===== config.mk =====
export PLATFORM = ihp-sg13g2
export DESIGN_NAME = rr_arb4_ctrl_flat
export DESIGN_NICKNAME = d
export VERILOG_FILES = /design/src/rtl/rr_arb4_ctrl_if.sv /design/src/rtl/rr_arb4_ctrl.sv /design/src/flat_wrapper.sv
export SDC_FILE = /design/constraint.sdc
export NUM_CORES = 1
export LEC_CHECK = 0
export BUFFER_PORTS_ARGS = -buffer_cell sg13g2_buf_2
export CORE_AREA = 20 20 83 86
export DETAILED_ROUTE_END_ITERATION = 8
export DIE_AREA = 0 0 103 106
export PLACE_DENSITY = 0.52
export RECOVER_POWER = 100
export SLEW_MARGIN = 20
export SYNTH_ARGS = -nofsm -noshare
export SYNTH_HDL_FRONTEND = slang
export SYNTH_SLANG_ARGS = --single-unit

===== constraint.sdc =====
create_clock -name clock -period 1.3 [get_ports clock]
set_input_delay 0.26 -clock clock [delete_from_list [all_inputs] [get_ports clock]]
set_output_delay 0.26 -clock clock [all_outputs]
set_load 0.03 [all_outputs]

===== src/rtl/rr_arb4_ctrl_if.sv =====
// Handshake bundle between the requesting units and the rr_arb4_ctrl arbiter.
// The release line is called rel because release is a reserved word.
interface rr_arb4_ctrl_if;
  logic [3:0] req;      // request lines, one per requester
  logic       en;       // arbitration enable, gates new grants only
  logic       rel;      // current owner finished, meaningful only while busy
  logic [3:0] gnt;      // registered one-hot grant or all zeros
  logic [1:0] owner;    // current / last owner index
  logic [1:0] ptr;      // highest-priority index for the next arbitration
  logic       busy;     // a grant is held
  logic       req_up;   // OR of req toward the upstream tree
  logic       timeout;  // one-cycle pulse when the hold limit revokes a grant

  modport master (
    output req, en, rel,
    input  gnt, owner, ptr, busy, req_up, timeout
  );

  modport slave (
    input  req, en, rel,
    output gnt, owner, ptr, busy, req_up, timeout
  );
endinterface


===== src/rtl/rr_arb4_ctrl.sv =====
// rr_arb4_ctrl: four-requester round-robin arbiter with a registered one-hot
// grant held until the owner releases or withdraws. Priority rotates to
// owner+1 on every grant exit, so no requester starves.
// Optional feature macro ARB_HOLD_TIMEOUT_EN: when defined, a grant is revoked
// after MAX_HOLD consecutive cycles and timeout pulses for one cycle.
module rr_arb4_ctrl #(
  parameter int unsigned MAX_HOLD = 16
) (
  input  logic          clock,
  input  logic          reset,
  rr_arb4_ctrl_if.slave bus
);

  typedef enum logic {IDLE = 1'b0, GRANT = 1'b1} state_e;

  state_e     state_q, state_d;
  logic [3:0] gnt_q, gnt_d;
  logic [1:0] owner_q, owner_d;
  logic [1:0] ptr_q, ptr_d;
  logic       timeout_q, timeout_d;
  logic       win_vld;
  logic [1:0] win_idx;
  logic       hold_hit;

`ifdef ARB_HOLD_TIMEOUT_EN
  logic [7:0] hold_q, hold_d;
  assign hold_hit = (hold_q == 8'(MAX_HOLD - 1));
`else
  assign hold_hit = 1'b0;
`endif

  // Cyclic search ptr, ptr+1, ptr+2, ptr+3; descending loop lets the nearest hit win
  always_comb begin
    win_vld = 1'b0;
    win_idx = ptr_q;
    for (int k = 3; k >= 0; k--) begin
      if (bus.req[ptr_q + 2'(k)]) begin
        win_vld = 1'b1;
        win_idx = ptr_q + 2'(k);
      end
    end
  end

  // Next-state logic: issue grant from IDLE, exit GRANT on release/withdraw/hold limit
  always_comb begin
    state_d   = state_q;
    gnt_d     = gnt_q;
    owner_d   = owner_q;
    ptr_d     = ptr_q;
    timeout_d = 1'b0;
`ifdef ARB_HOLD_TIMEOUT_EN
    hold_d    = hold_q;
`endif
    case (state_q)
      IDLE: begin
        if (bus.en && win_vld) begin
          state_d = GRANT;
          owner_d = win_idx;
          gnt_d   = 4'b0001 << win_idx;
`ifdef ARB_HOLD_TIMEOUT_EN
          hold_d  = 8'd0;
`endif
        end
      end
      GRANT: begin
        // release and withdraw together still count as one exit
        if (bus.rel || !bus.req[owner_q]) begin
          state_d = IDLE;
          gnt_d   = 4'b0000;
          ptr_d   = owner_q + 2'd1;
        end else if (hold_hit) begin
          state_d   = IDLE;
          gnt_d     = 4'b0000;
          ptr_d     = owner_q + 2'd1;
          timeout_d = 1'b1;
        end else begin
`ifdef ARB_HOLD_TIMEOUT_EN
          hold_d = hold_q + 8'd1;
`endif
        end
      end
      default: begin
        state_d = IDLE;
        gnt_d   = 4'b0000;
      end
    endcase
  end

  // State registers with synchronous active-low reset
  always_ff @(posedge clock) begin
    if (!reset) begin
      state_q   <= IDLE;
      gnt_q     <= 4'b0000;
      owner_q   <= 2'd0;
      ptr_q     <= 2'd0;
      timeout_q <= 1'b0;
    end else begin
      state_q   <= state_d;
      gnt_q     <= gnt_d;
      owner_q   <= owner_d;
      ptr_q     <= ptr_d;
      timeout_q <= timeout_d;
    end
  end

`ifdef ARB_HOLD_TIMEOUT_EN
  // Hold counter: cleared on grant entry, counts cycles spent in GRANT
  always_ff @(posedge clock) begin
    if (!reset) hold_q <= 8'd0;
    else        hold_q <= hold_d;
  end
`endif

  assign bus.gnt     = gnt_q;
  assign bus.owner   = owner_q;
  assign bus.ptr     = ptr_q;
  assign bus.busy    = (state_q == GRANT);
  assign bus.timeout = timeout_q;
  assign bus.req_up  = |bus.req;

  a_gnt_onehot: assert property (@(posedge clock) $onehot0(gnt_q));
  a_busy_gnt:   assert property (@(posedge clock) (state_q == GRANT) == (gnt_q != 4'b0000));
  a_max_hold:   assert property (@(posedge clock) (MAX_HOLD >= 2) && (MAX_HOLD <= 255));

endmodule


===== src/flat_wrapper.sv =====
// flat-port wrapper written by rule: the top's interface ports become plain ports
module rr_arb4_ctrl_flat 
#(
  parameter int unsigned MAX_HOLD = 16
)
  (clock, reset, bus_req, bus_en, bus_rel, bus_gnt, bus_owner, bus_ptr, bus_busy, bus_req_up, bus_timeout);
  rr_arb4_ctrl_if bus_i ();
  input  logic clock;
  input  logic reset;
  input wire logic [$bits(bus_i.req)-1:0] bus_req;
  input wire logic [$bits(bus_i.en)-1:0] bus_en;
  input wire logic [$bits(bus_i.rel)-1:0] bus_rel;
  output wire logic [$bits(bus_i.gnt)-1:0] bus_gnt;
  output wire logic [$bits(bus_i.owner)-1:0] bus_owner;
  output wire logic [$bits(bus_i.ptr)-1:0] bus_ptr;
  output wire logic [$bits(bus_i.busy)-1:0] bus_busy;
  output wire logic [$bits(bus_i.req_up)-1:0] bus_req_up;
  output wire logic [$bits(bus_i.timeout)-1:0] bus_timeout;
  assign bus_i.req = bus_req;
  assign bus_i.en = bus_en;
  assign bus_i.rel = bus_rel;
  assign bus_gnt = bus_i.gnt;
  assign bus_owner = bus_i.owner;
  assign bus_ptr = bus_i.ptr;
  assign bus_busy = bus_i.busy;
  assign bus_req_up = bus_i.req_up;
  assign bus_timeout = bus_i.timeout;
  rr_arb4_ctrl #(.MAX_HOLD(MAX_HOLD)) u_core (.clock(clock), .reset(reset), .bus(bus_i));
endmodule

**Word level (Yosys, flattened, before mapping)**

Cells that the tools add are included.

- Mux-type cells: 25
- Shift operators: 1
- Reductions and logical operators: 7
- Equality and inequality tests: 2
- Magnitude comparators: 5
- Add/sub/neg operators: 4
- Bitwise logic cells: 1

Operator list:

| kind | number |
|---|---|
| $lt A2 B3 Y1 const B | 5 |
| $mux W1 | 11 |
| $bmux W1 S2 | 5 |
| $mux W2 | 5 |
| $mux W4 | 2 |
| $pmux W4 S2 | 1 |
| $reduce_and A2 Y1 | 3 |
| $add A2 B1 Y2 const B | 2 |
| $add A2 B2 Y2 const B | 2 |
| $reduce_or A4 Y1 | 1 |
| $shl A1 B2 Y4 const A | 1 |
| $ne A2 B1 Y1 const B | 1 |
| $ne A2 B2 Y1 const B | 1 |
| $pmux W1 S2 | 1 |
| $logic_and A1 B1 Y1 | 1 |
| $logic_not A1 Y1 | 1 |
| $logic_or A1 B1 Y1 | 1 |
| $not A1 Y1 | 1 |

- Logic and storage cells: 49
- Output and inout port bits: 11
- Input port bits: 8
- Register bits after elaboration: 9

**Logic depth before layout (Yosys ltp)**

Gate-level depths: netlist (run 1).

- Depth in word-level cells: 10
- Gate-level depth with buffers: 6
- Gate-level depth less buffers: 5

**Least setup slack after synthesis (run 1)**

Ideal clock, no wire load.

- Path type: in2reg
- Start: in bus_req[2]
- End: reg u_core.gnt_q[0] (netlist: u_core.bus.gnt[0])
- Path slack: 0.192 ns
- Stages on the path: 5
- Arrival time: 0.991 ns
- Path buffers: 1
- Cells stage by stage: or4_1 -> nand3b_1 -> buf_2 -> and3_1 -> a21o_1

- Cells in the longest elaborated chain, start to end: 9

Ends and longest elaborated chain:

| item | line | source |
|---|---|---|
| start, declared | flat_wrapper.sv:10 | `input wire logic [$bits(bus_i.req)-1:0] bus_req;` |
| $bmux W1 S2 | rr_arb4_ctrl.sv:37 | `if (bus.req[ptr_q + 2'(k)]) begin` |
| $mux W1 (implied by the code) | rr_arb4_ctrl.sv:37 |  |
| $mux W2 or $mux W1 (tied branches) (4 in series) | rr_arb4_ctrl.sv:37 |  |
| $shl A1 B2 Y4 or $logic_and A1 B1 Y1 (tied branches) | rr_arb4_ctrl.sv:59, rr_arb4_ctrl.sv:56 |  |
| $mux W4 or $ne A2 B1 Y1 (tied branches) | n/a |  |
| $pmux W4 S2 or $reduce_and A2 Y1 (tied branches) | n/a |  |
| end signal, assigned | rr_arb4_ctrl.sv:99 | `gnt_q <= gnt_d;` |
| end, declared | rr_arb4_ctrl.sv:17 | `logic [3:0] gnt_q, gnt_d;` |

Parallel ways exist; a longest one is shown, timed or not. The select of a mux whose other input is x is not followed.
A chain may end at the register's enable or synchronous reset.

**Worst setup path after layout (run 1)**

- Start: reg u_core.owner_q[0] (netlist: u_core.bus.owner[0])
- End: reg u_core.gnt_q[2] (netlist: u_core.bus.gnt[2])

- Cells in the longest elaborated chain, start to end: 6

Ends and longest elaborated chain:

| item | line | source |
|---|---|---|
| start, declared | rr_arb4_ctrl.sv:18 | `logic [1:0] owner_q, owner_d;` |
| start signal, assigned | rr_arb4_ctrl.sv:100 | `owner_q <= owner_d;` |
| $bmux W1 S2 | rr_arb4_ctrl.sv:67 | `if (bus.rel \|\| !bus.req[owner_q]) begin` |
| $mux W1 (implied by the code) | rr_arb4_ctrl.sv:67 |  |
| $logic_not A1 Y1 | rr_arb4_ctrl.sv:67 |  |
| $logic_or A1 B1 Y1 | rr_arb4_ctrl.sv:67 |  |
| $ne A2 B2 Y1 (no line) | n/a |  |
| $reduce_and A2 Y1 (no line) | n/a |  |

No other way between the ends. The select of a mux whose other input is x is not followed.

==> results of run 1 <==
==> cells in the mapped netlist, drive strengths merged <==
| cell type | n |
|---|---|
| nor3 | 2 |
| xnor2 | 1 |
| dfrbpq | 9 |
| or4 | 1 |
| nand2 | 3 |
| a21oi | 6 |
| nand3b | 1 |
| and2 | 1 |
| a221oi | 1 |
| buf | 2 |
| a21o | 6 |
| tiehi | 1 |
| mux2 | 5 |
| or2 | 1 |
| and3 | 3 |
| nor2 | 5 |
| nand2b | 6 |
| nor2b | 4 |
| tielo | 1 |
| a22oi | 2 |
| inv | 5 |
==> cell type report <==
| type | instances | area share, % |
|---|---|---|
| timing repair buffer | 18 | 11.4 |
| multi-input combinational | 48 | 42.3 |
| clock buffer | 3 | 2.20 |
| tie | 10 | 5.86 |
| clock inverter | 1 | 0.439 |
| sequential | 9 | 35.6 |
| inverter | 5 | 2.20 |
==> report_power, final <==
group / switching [mW] / internal, mW
Clock: 0.0603 / 0.0481
Sequential: 0.00831 / 0.391
Combinational: 0.0554 / 0.0423
==> per-stage QoR <==
stage          cells  utilization (%)  setup WS, ns
2_1_floorplan     74                -         0.192
3_3_place_gp      90             32.5         0.140
3_5_place_dp      90             32.5         0.108
4_1_cts           94             33.4         0.164
5_1_grt           94             32.8        0.0871
6_report          94             32.8         0.189
==> cell usage in the layout, fill, tap and decap left out <==
| cell type | n |
|---|---|
| xnor2_1 | 1 |
| nand3b_1 | 1 |
| a22oi_1 | 2 |
| buf_2 | 9 |
| or2_1 | 1 |
| and2_1 | 1 |
| inv_1 | 6 |
| and3_1 | 3 |
| nand2b_1 | 6 |
| buf_1 | 12 |
| nor2b_1 | 4 |
| a21oi_1 | 6 |
| a221oi_1 | 1 |
| mux2_2 | 1 |
| dfrbpq_1 | 9 |
| nor3_1 | 2 |
| mux2_1 | 4 |
| or4_1 | 1 |
| tielo | 1 |
| nand2_1 | 3 |
| a21o_1 | 6 |
| nor2_1 | 5 |
| tiehi | 9 |
==> cells by family (layout without fill, tap and decap cells) <==
| group | after synthesis | after routing | share of synthesized area [%] |
|---|---|---|---|
| AO/OA/AOI/OAI | 15 | 15 | 16.3 |
| XOR/XNOR | 1 | 1 | 1.42 |
| buffers and inverters | 7 | 27 | 4.26 |
| flip-flops | 9 | 9 | 43.1 |
| multiplexers | 5 | 5 | 9.04 |
| other | 2 | 10 | 1.42 |
| AND/OR/NAND/NOR | 27 | 27 | 24.5 |
==> path summary, 6_finish.rpt <==
path	from	to	slack, ns
setup / recovery	u_core.bus.owner[0]$_SDFFE_PN0P_	u_core.bus.gnt[2]$_SDFFE_PN0P_	0.19
hold / removal	reset	u_core.bus.owner[0]$_SDFFE_PN0P_	0.26
setup reg to reg	u_core.bus.owner[0]$_SDFFE_PN0P_	u_core.bus.gnt[2]$_SDFFE_PN0P_	0.19
hold reg to reg	u_core.bus.gnt[2]$_SDFFE_PN0P_	u_core.bus.gnt[2]$_SDFFE_PN0P_	0.31
==> registers in the layout, summed over array words and instances, names as in the netlist <==
name,count
u_core.bus.busy,1
u_core.bus.gnt,4
u_core.bus.ptr,2
u_core.bus.owner,2
==> critical path: stages, from the launching register on <==
cell and delay (ns):
dfrbpq_1 0.26, mux2_2 0.21, a22oi_1 0.11, nand2_1 0.14, and3_1 0.15, a21o_1 0.13
==> routing by layer <==
layer | up-vias | routed length (µm)
Metal4 | 0 | 3
Metal5 | - | 0
Metal1 | 277 | -
Metal3 | 2 | 1000
Metal2 | 208 | 951
==> flow_summary.toml, run 1 <==
[final_layout]
drive_gt1_share_pct = 10.6
regArea_um2 = 441
area_growth_pct = 21.1
fin_nets = 103
multi_input_area_um2 = 524
n_fill_cell = 278
n_antenna_cell = 0
stdcell_area_um2 = 1240

[min_path]
whs_path_depth = 2
min_path_type = "in -> reg"

[logic_synthesis]
synth_area_leaders = "dfrbpq_1 (43%), a21o_1 (7.4%), mux2_1 (7.1%)"
yosysTopAreaCellShare_pct = 43.1
yosys_warnings = 1
netlist_area_um2 = 1020
ys_ff_latch = 9
synth_top_cell_by_area = "dfrbpq_1"
yosysUniqueCellTypes = 23
ys_seq_area_share_pct = 43.1
syn_avg_cell_area_um2 = 15.5
synthCells = 66

[grt]
grt_overflow = 0
grt_antenna_before_repair = 0
grt_pass1_wl_mm = 3.18
grt_max_degree = 8
grtUsagemetal3_pct = 4.81
grt_pass1_vias = 532
grt_use_metal2_pct = 6.48
gr-usage-all-layers_pct = 2.76
top_usage_layer = "Metal2"
grt_util_metal4_pct = 0

[sta]
period_share_pct = 85.5
whs_ns = 0.258
worst_slew_pin_slew_ns = 0.234
max-slew-margin-rel_pct = 90.7
finalSetupViolCount = 0
rsz0062_at_grt = "false"
min_period_ns = 1.11
drv_slew = 0
fanout_violations = 0
fin_setup_tns_ns = 0
hold_violations = 0
max_clock_freq_mhz = 900
clock_skew_ns = 0.00657

[setup_path]
end_kind = "flop"
worstSetupPathType = "reg -> reg"
worstPathArrival_ns = 1.16
start_kind = "flop"
worstRegToRegCells = 5
worstPathRequired_ns = 1.35
critPathMaxFanout = 6

[floorplanning]
dieArea_um2 = 10900
io_pins = 19
core_area_um2 = 3770
rows = 16
die_x_um = 103
nWellTaps = 0
start_util_pct = 27.1
chipHeight_um = 106

[power]
p_total_mw = 0.606
power_per_cell_area_nw_per_um2 = 489
ir_drop_v = 0.00264
p_leak_nw = 157

[clocking]
hold_buffers = 0
cts_root_buf = "buf_2"
clkTransAtPathRegs_ns = 0.06
h-tree-depth = 1
post_cts.repair.setup_buffers = 0
cts.repair.resized = 0
cts_tree = "done"
clock_sinks = 9
cts_max_path_buffers = 2
cts_buffers = 3
clock_latency_ns = 0.16

[routing]
vias = 487
drc_errors = 0
viasPerCell = 5.18
wl_per_cell_um = 20.8
drt-total-wl_mm = 1.96
postRouteAntennaNets = 0
firstDrtPassIters = 4
drtIter0Drc = 44

[placed_design]
numPortBuffers = 17
placed_cell_area_um2 = 1230
dp_hpwl_mm = 1.65
gp_congestion = 0.527

[job]
maxCapViolCount = 0

[run_status]
status = "finished clean"
(Power assumes the default switching activity.)
==> inputs of run 2 (changes only) <==
==> constraint.sdc (replaced) <==
create_clock -name clock -period 1.3 [get_ports clock]
set_input_delay 0.325 -clock clock [delete_from_list [all_inputs] [get_ports clock]]
set_output_delay 0.325 -clock clock [all_outputs]
set_load 0.03 [all_outputs]
==> flow_summary.toml, run 2 (synthesis gave the netlist of run 1 again) <==
[power]
p_int_mw = 0.482
p_clk_share_pct = 18.0
net-switching-power_mw = 0.125
p_leak_nw = 158
p_total_mw = 0.607
ir_drop_v = 0.00318
p_sw_share_pct = 20.6
combPwrFrac_pct = 16.2
power_per_cell_area_nw_per_um2 = 487
p_seq_share_pct = 65.7

[setup_path]
start_kind = "input port"
end_kind = "output port"
critPathTopFamily = "buffers and inverters"
cp_num_buf_inv = 2
crit_chain = "buf_1 > or4_1 > buf_1"
cpMostUsedCell = "buf_1"
slowest_delay_ns = 0.24
worstPathArrival_ns = 0.82
critPathMaxFanout = 7
worstPathRequired_ns = 0.98
slowest_stage = "or4_1"
worstSetupPathType = "in -> out"

[final_layout]
n_antenna_cell = 0
multi_input_area_um2 = 524
layout_commonest_cell = "buf_1"
area_growth_pct = 21.8
mostFrequentLayoutCells = "buf_1 (13), buf_2 (9), dfrbpq_1 (9), tiehi (9)"
fin_nets = 104
largest_reg_flops = 4
drive_gt1_share_pct = 10.5
n_fill_cell = 268
regArea_um2 = 441

[clocking]
post_cts.repair.setup_buffers = 0
cts_root_buf = "buf_2"
clock_latency_ns = 0.16
hold_buffers = 0
h-tree-depth = 1
cts_buffers = 3
cts_tree = "done"
clock_sinks = 9
cts_max_path_buffers = 2
clkTransAtPathRegs_ns = 0.05
cts.repair.resized = 0

[grt]
grt_max_degree = 8
grt_antenna_before_repair = 0
grt_overflow = 0
grt_pass1_vias = 547
grt_pass1_wl_mm = 3.28
gr-usage-all-layers_pct = 2.84

[sta]
rsz0062_at_grt = "false"
max_clock_freq_mhz = 872
whs_ns = 0.317
drv_slew = 0
min_period_ns = 1.15
hold_violations = 0
setup_slack_ns = 0.153
period_share_pct = 88.2
fanout_violations = 0
max-slew-margin-rel_pct = 92.6
clock_skew_ns = 0.00793
worst_slew_pin_slew_ns = 0.186
fin_setup_tns_ns = 0
finalSetupViolCount = 0

[floorplanning]
core_area_um2 = 3770
chipHeight_um = 106
io_pins = 19
rows = 16
start_util_pct = 27.1
die_x_um = 103
nWellTaps = 0
dieArea_um2 = 10900

[routing]
drt-total-wl_mm = 1.99
firstDrtPassIters = 4
vias = 512
drtIter0Drc = 26
postRouteAntennaNets = 0
drc_errors = 0
wl_per_cell_um = 21.0
viasPerCell = 5.39

[min_path]
min_path_type = "reg -> reg"

[placed_design]
dp_hpwl_mm = 1.71
gp_congestion = 0.512
place_ws_ns = 0.0854
numPortBuffers = 17

[run_status]
status = "finished clean"

[job]
maxCapViolCount = 0
[run 2: changes by cell type in the layout (fill, tap and decap cells not counted)]
cell / delta
buf_1: +1
[run 2: per-layer routing]
layer	share of wire (%)	wire, µm	GRT usage, %	vias up
Metal1	-	-	-	279
Metal2	47	945	6.80	225
Metal3	51	1020	4.84	8
Metal4	1.6	32	0	0
Metal5	0	0	0	-
[run 2: worst paths after layout]
check | slack, ns | end | cells after the start | from
hold reg to reg | 0.32 | u_core.bus.gnt[3]$_SDFFE_PN0P_ | 1 | u_core.bus.gnt[3]$_SDFFE_PN0P_
hold / removal | 0.32 | u_core.bus.gnt[3]$_SDFFE_PN0P_ | 1 | u_core.bus.gnt[3]$_SDFFE_PN0P_
setup reg to reg | 0.20 | u_core.bus.gnt[1]$_SDFFE_PN0P_ | 5 | u_core.bus.owner[0]$_SDFFE_PN0P_
setup / recovery | 0.15 | bus_req_up | 3 | bus_req[3]
[run 2: worst register-to-register path, stage by stage (launching register included)]
cell and delay, ns:
dfrbpq_1 0.26, mux2_2 0.21, a22oi_1 0.11, nand2_1 0.13
and3_1 0.15, a21o_1 0.13
[run 2: power groups by stage]
stage                     registers, mW  logic, mW  clock network [mW]
final                             0.399     0.0987               0.110
after global routing              0.399      0.110               0.126
after CTS                         0.399      0.103               0.114
after detailed placement          0.406      0.103                   0
after global placement            0.406      0.102                   0
after floorplan                   0.417     0.0568                   0
[run 2: cell type report]
type,instances,share of cell area [%]
Clock buffer,3,2.18
Sequential cell,9,35.4
Multi-Input combinational cell,48,42.1
Clock inverter,1,0.437
Timing Repair Buffer,19,11.9
Inverter,5,2.18
Tie cell,10,5.82
[run 2: metrics by stage]
step | std cells | utilization (%) | area [µm²]
5_1_grt | 95 | 33.0 | 1250
6_report | 95 | 33.0 | 1250
2_1_floorplan | 74 | - | 1080
3_5_place_dp | 91 | 32.7 | 1230
4_1_cts | 95 | 33.6 | 1270
3_3_place_gp | 91 | 32.7 | 1230
==> inputs of run 3 (changes only) <==
--- a/config.mk
+++ b/config.mk
@@ -7,6 +7,7 @@
 export LEC_CHECK = 0
 export BUFFER_PORTS_ARGS = -buffer_cell sg13g2_buf_2
 export CORE_AREA = 20 20 83 86
+export CTS_BUF_LIST = sg13g2_buf_4 sg13g2_buf_8
 export DETAILED_ROUTE_END_ITERATION = 8
 export DIE_AREA = 0 0 103 106
 export PLACE_DENSITY = 0.52
==> flow_summary.toml, run 3 (synthesis gave the netlist of run 1 again) <==
[setup_path]
start_kind = "input port"
worstPathRequired_ns = 0.98
worstPathArrival_ns = 0.82
cpMostUsedCell = "buf_1"
worstSetupPathType = "in -> out"
end_kind = "output port"
cp_num_buf_inv = 2
critPathTopFamily = "buffers and inverters"
slowest_delay_ns = 0.24
crit_chain = "buf_1 > or4_1 > buf_1"
critPathMaxFanout = 7
slowest_stage = "or4_1"

[power]
p_int_mw = 0.523
p_seq_share_pct = 61.7
p_clk_share_pct = 23.1
p_leak_nw = 157
p_sw_share_pct = 19.6
ir_drop_v = 0.00438
combPwrFrac_pct = 15.2
power_per_cell_area_nw_per_um2 = 515
net-switching-power_mw = 0.127

[sta]
fanout_violations = 0
min_period_ns = 1.15
fin_setup_tns_ns = 0
rsz0062_at_grt = "false"
setup_slack_ns = 0.153
drv_slew = 0
hold_violations = 0
max_clock_freq_mhz = 872
period_share_pct = 88.2
clock_skew_ns = 0.00427
worst_slew_pin_slew_ns = 0.187
finalSetupViolCount = 0
max-slew-margin-rel_pct = 92.6

[clocking]
hold_buffers = 0
post_cts.repair.setup_buffers = 0
h-tree-depth = 1
cts.repair.resized = 0
clock_sinks = 9
cts_root_buf = "buf_4"
cts_buffers = 3
cts_tree = "done"
clkTransAtPathRegs_ns = 0.04
clock_latency_ns = 0.17
cts_max_path_buffers = 2

[routing]
drtIter0Drc = 26
firstDrtPassIters = 4
wl_per_cell_um = 20.9
wl_metal4_um = 32
postRouteAntennaNets = 0
viasPerCell = 5.40
metal3WireLength_mm = 1.01
vias = 513
drt-total-wl_mm = 1.99
drc_errors = 0
wl_metal2_um = 944

[floorplanning]
chipHeight_um = 106
rows = 16
core_area_um2 = 3770
start_util_pct = 27.1
io_pins = 19
die_x_um = 103
nWellTaps = 0
dieArea_um2 = 10900

[placed_design]
gp_congestion = 0.512
place_ws_ns = 0.0854
numPortBuffers = 17
dp_hpwl_mm = 1.71

[grt]
grt_antenna_before_repair = 0
grt_pass1_vias = 545
grt_pass1_wl_mm = 3.29
gr-usage-all-layers_pct = 2.84
grt_max_degree = 8
grt_overflow = 0

[final_layout]
layout_commonest_cell = "buf_1"
fin_util_pct = 33.5
drive_gt1_share_pct = 10.5
largest_reg_flops = 4
n_fill_cell = 268
fin_nets = 104
mostFrequentLayoutCells = "buf_1 (13), dfrbpq_1 (9), tiehi (9)"
area_growth_pct = 23.4
n_antenna_cell = 0

[run_status]
status = "finished clean"

[min_path]
min_path_type = "reg -> reg"

[job]
maxCapViolCount = 0
[run 3: cell count changes in the layout (fill, tap and decap cells not counted)]
cell | previous run | this run
buf_4 | 0 | 3
buf_2 | 9 | 6
[run 3: path summary, 6_finish.rpt]
kind / cells past startpoint / startpoint / slack [ns] / end
worst max-delay path: 3 / bus_req[3] / 0.15 / bus_req_up
worst min-delay path: 1 / u_core.bus.gnt[3]$_SDFFE_PN0P_ / 0.31 / u_core.bus.gnt[3]$_SDFFE_PN0P_
worst max register to register: 5 / u_core.bus.owner[0]$_SDFFE_PN0P_ / 0.21 / u_core.bus.gnt[1]$_SDFFE_PN0P_
worst min register to register: 1 / u_core.bus.gnt[3]$_SDFFE_PN0P_ / 0.31 / u_core.bus.gnt[3]$_SDFFE_PN0P_
[run 3: power groups by stage]
stage               Combinational, mW  Clock (mW)  Sequential (mW)
CTS                             0.103       0.155            0.401
finish                         0.0987       0.150            0.401
detailed placement              0.103           0            0.406
floorplan                      0.0568           0            0.417
global placement                0.102           0            0.406
global route                    0.110       0.168            0.402
[run 3: final cells by class]
type / instances / area [µm²] / share of cell area (%)
multi-input combinational: 48 / 524 / 41.5
clock inverter: 1 / 5.44 / 0.431
timing repair buffer: 19 / 149 / 11.8
clock buffer: 3 / 43.5 / 3.45
inverter: 5 / 27.2 / 2.16
tie: 10 / 72.6 / 5.75
sequential: 9 / 441 / 34.9
[run 3: layer usage]
layer	track usage, %	up-vias	part of all wire, %
Metal5	0	-	0
Metal4	0	0	1.6
Metal3	4.84	8	51
Metal2	6.80	223	47
Metal1	-	282	-
[run 3: per-stage QoR]
stage / power (mW) / hold slack [ns] / instances / instance area [µm²]
CTS: 0.660 / 0.316 / 95 / 1280
finish: 0.650 / 0.313 / 95 / 1260
detailed placement: 0.509 / 0.306 / 91 / 1230
global placement: 0.508 / 0.304 / 91 / 1230
global route: 0.680 / 0.316 / 95 / 1260
floorplan: 0.474 / 0.385 / 74 / 1080
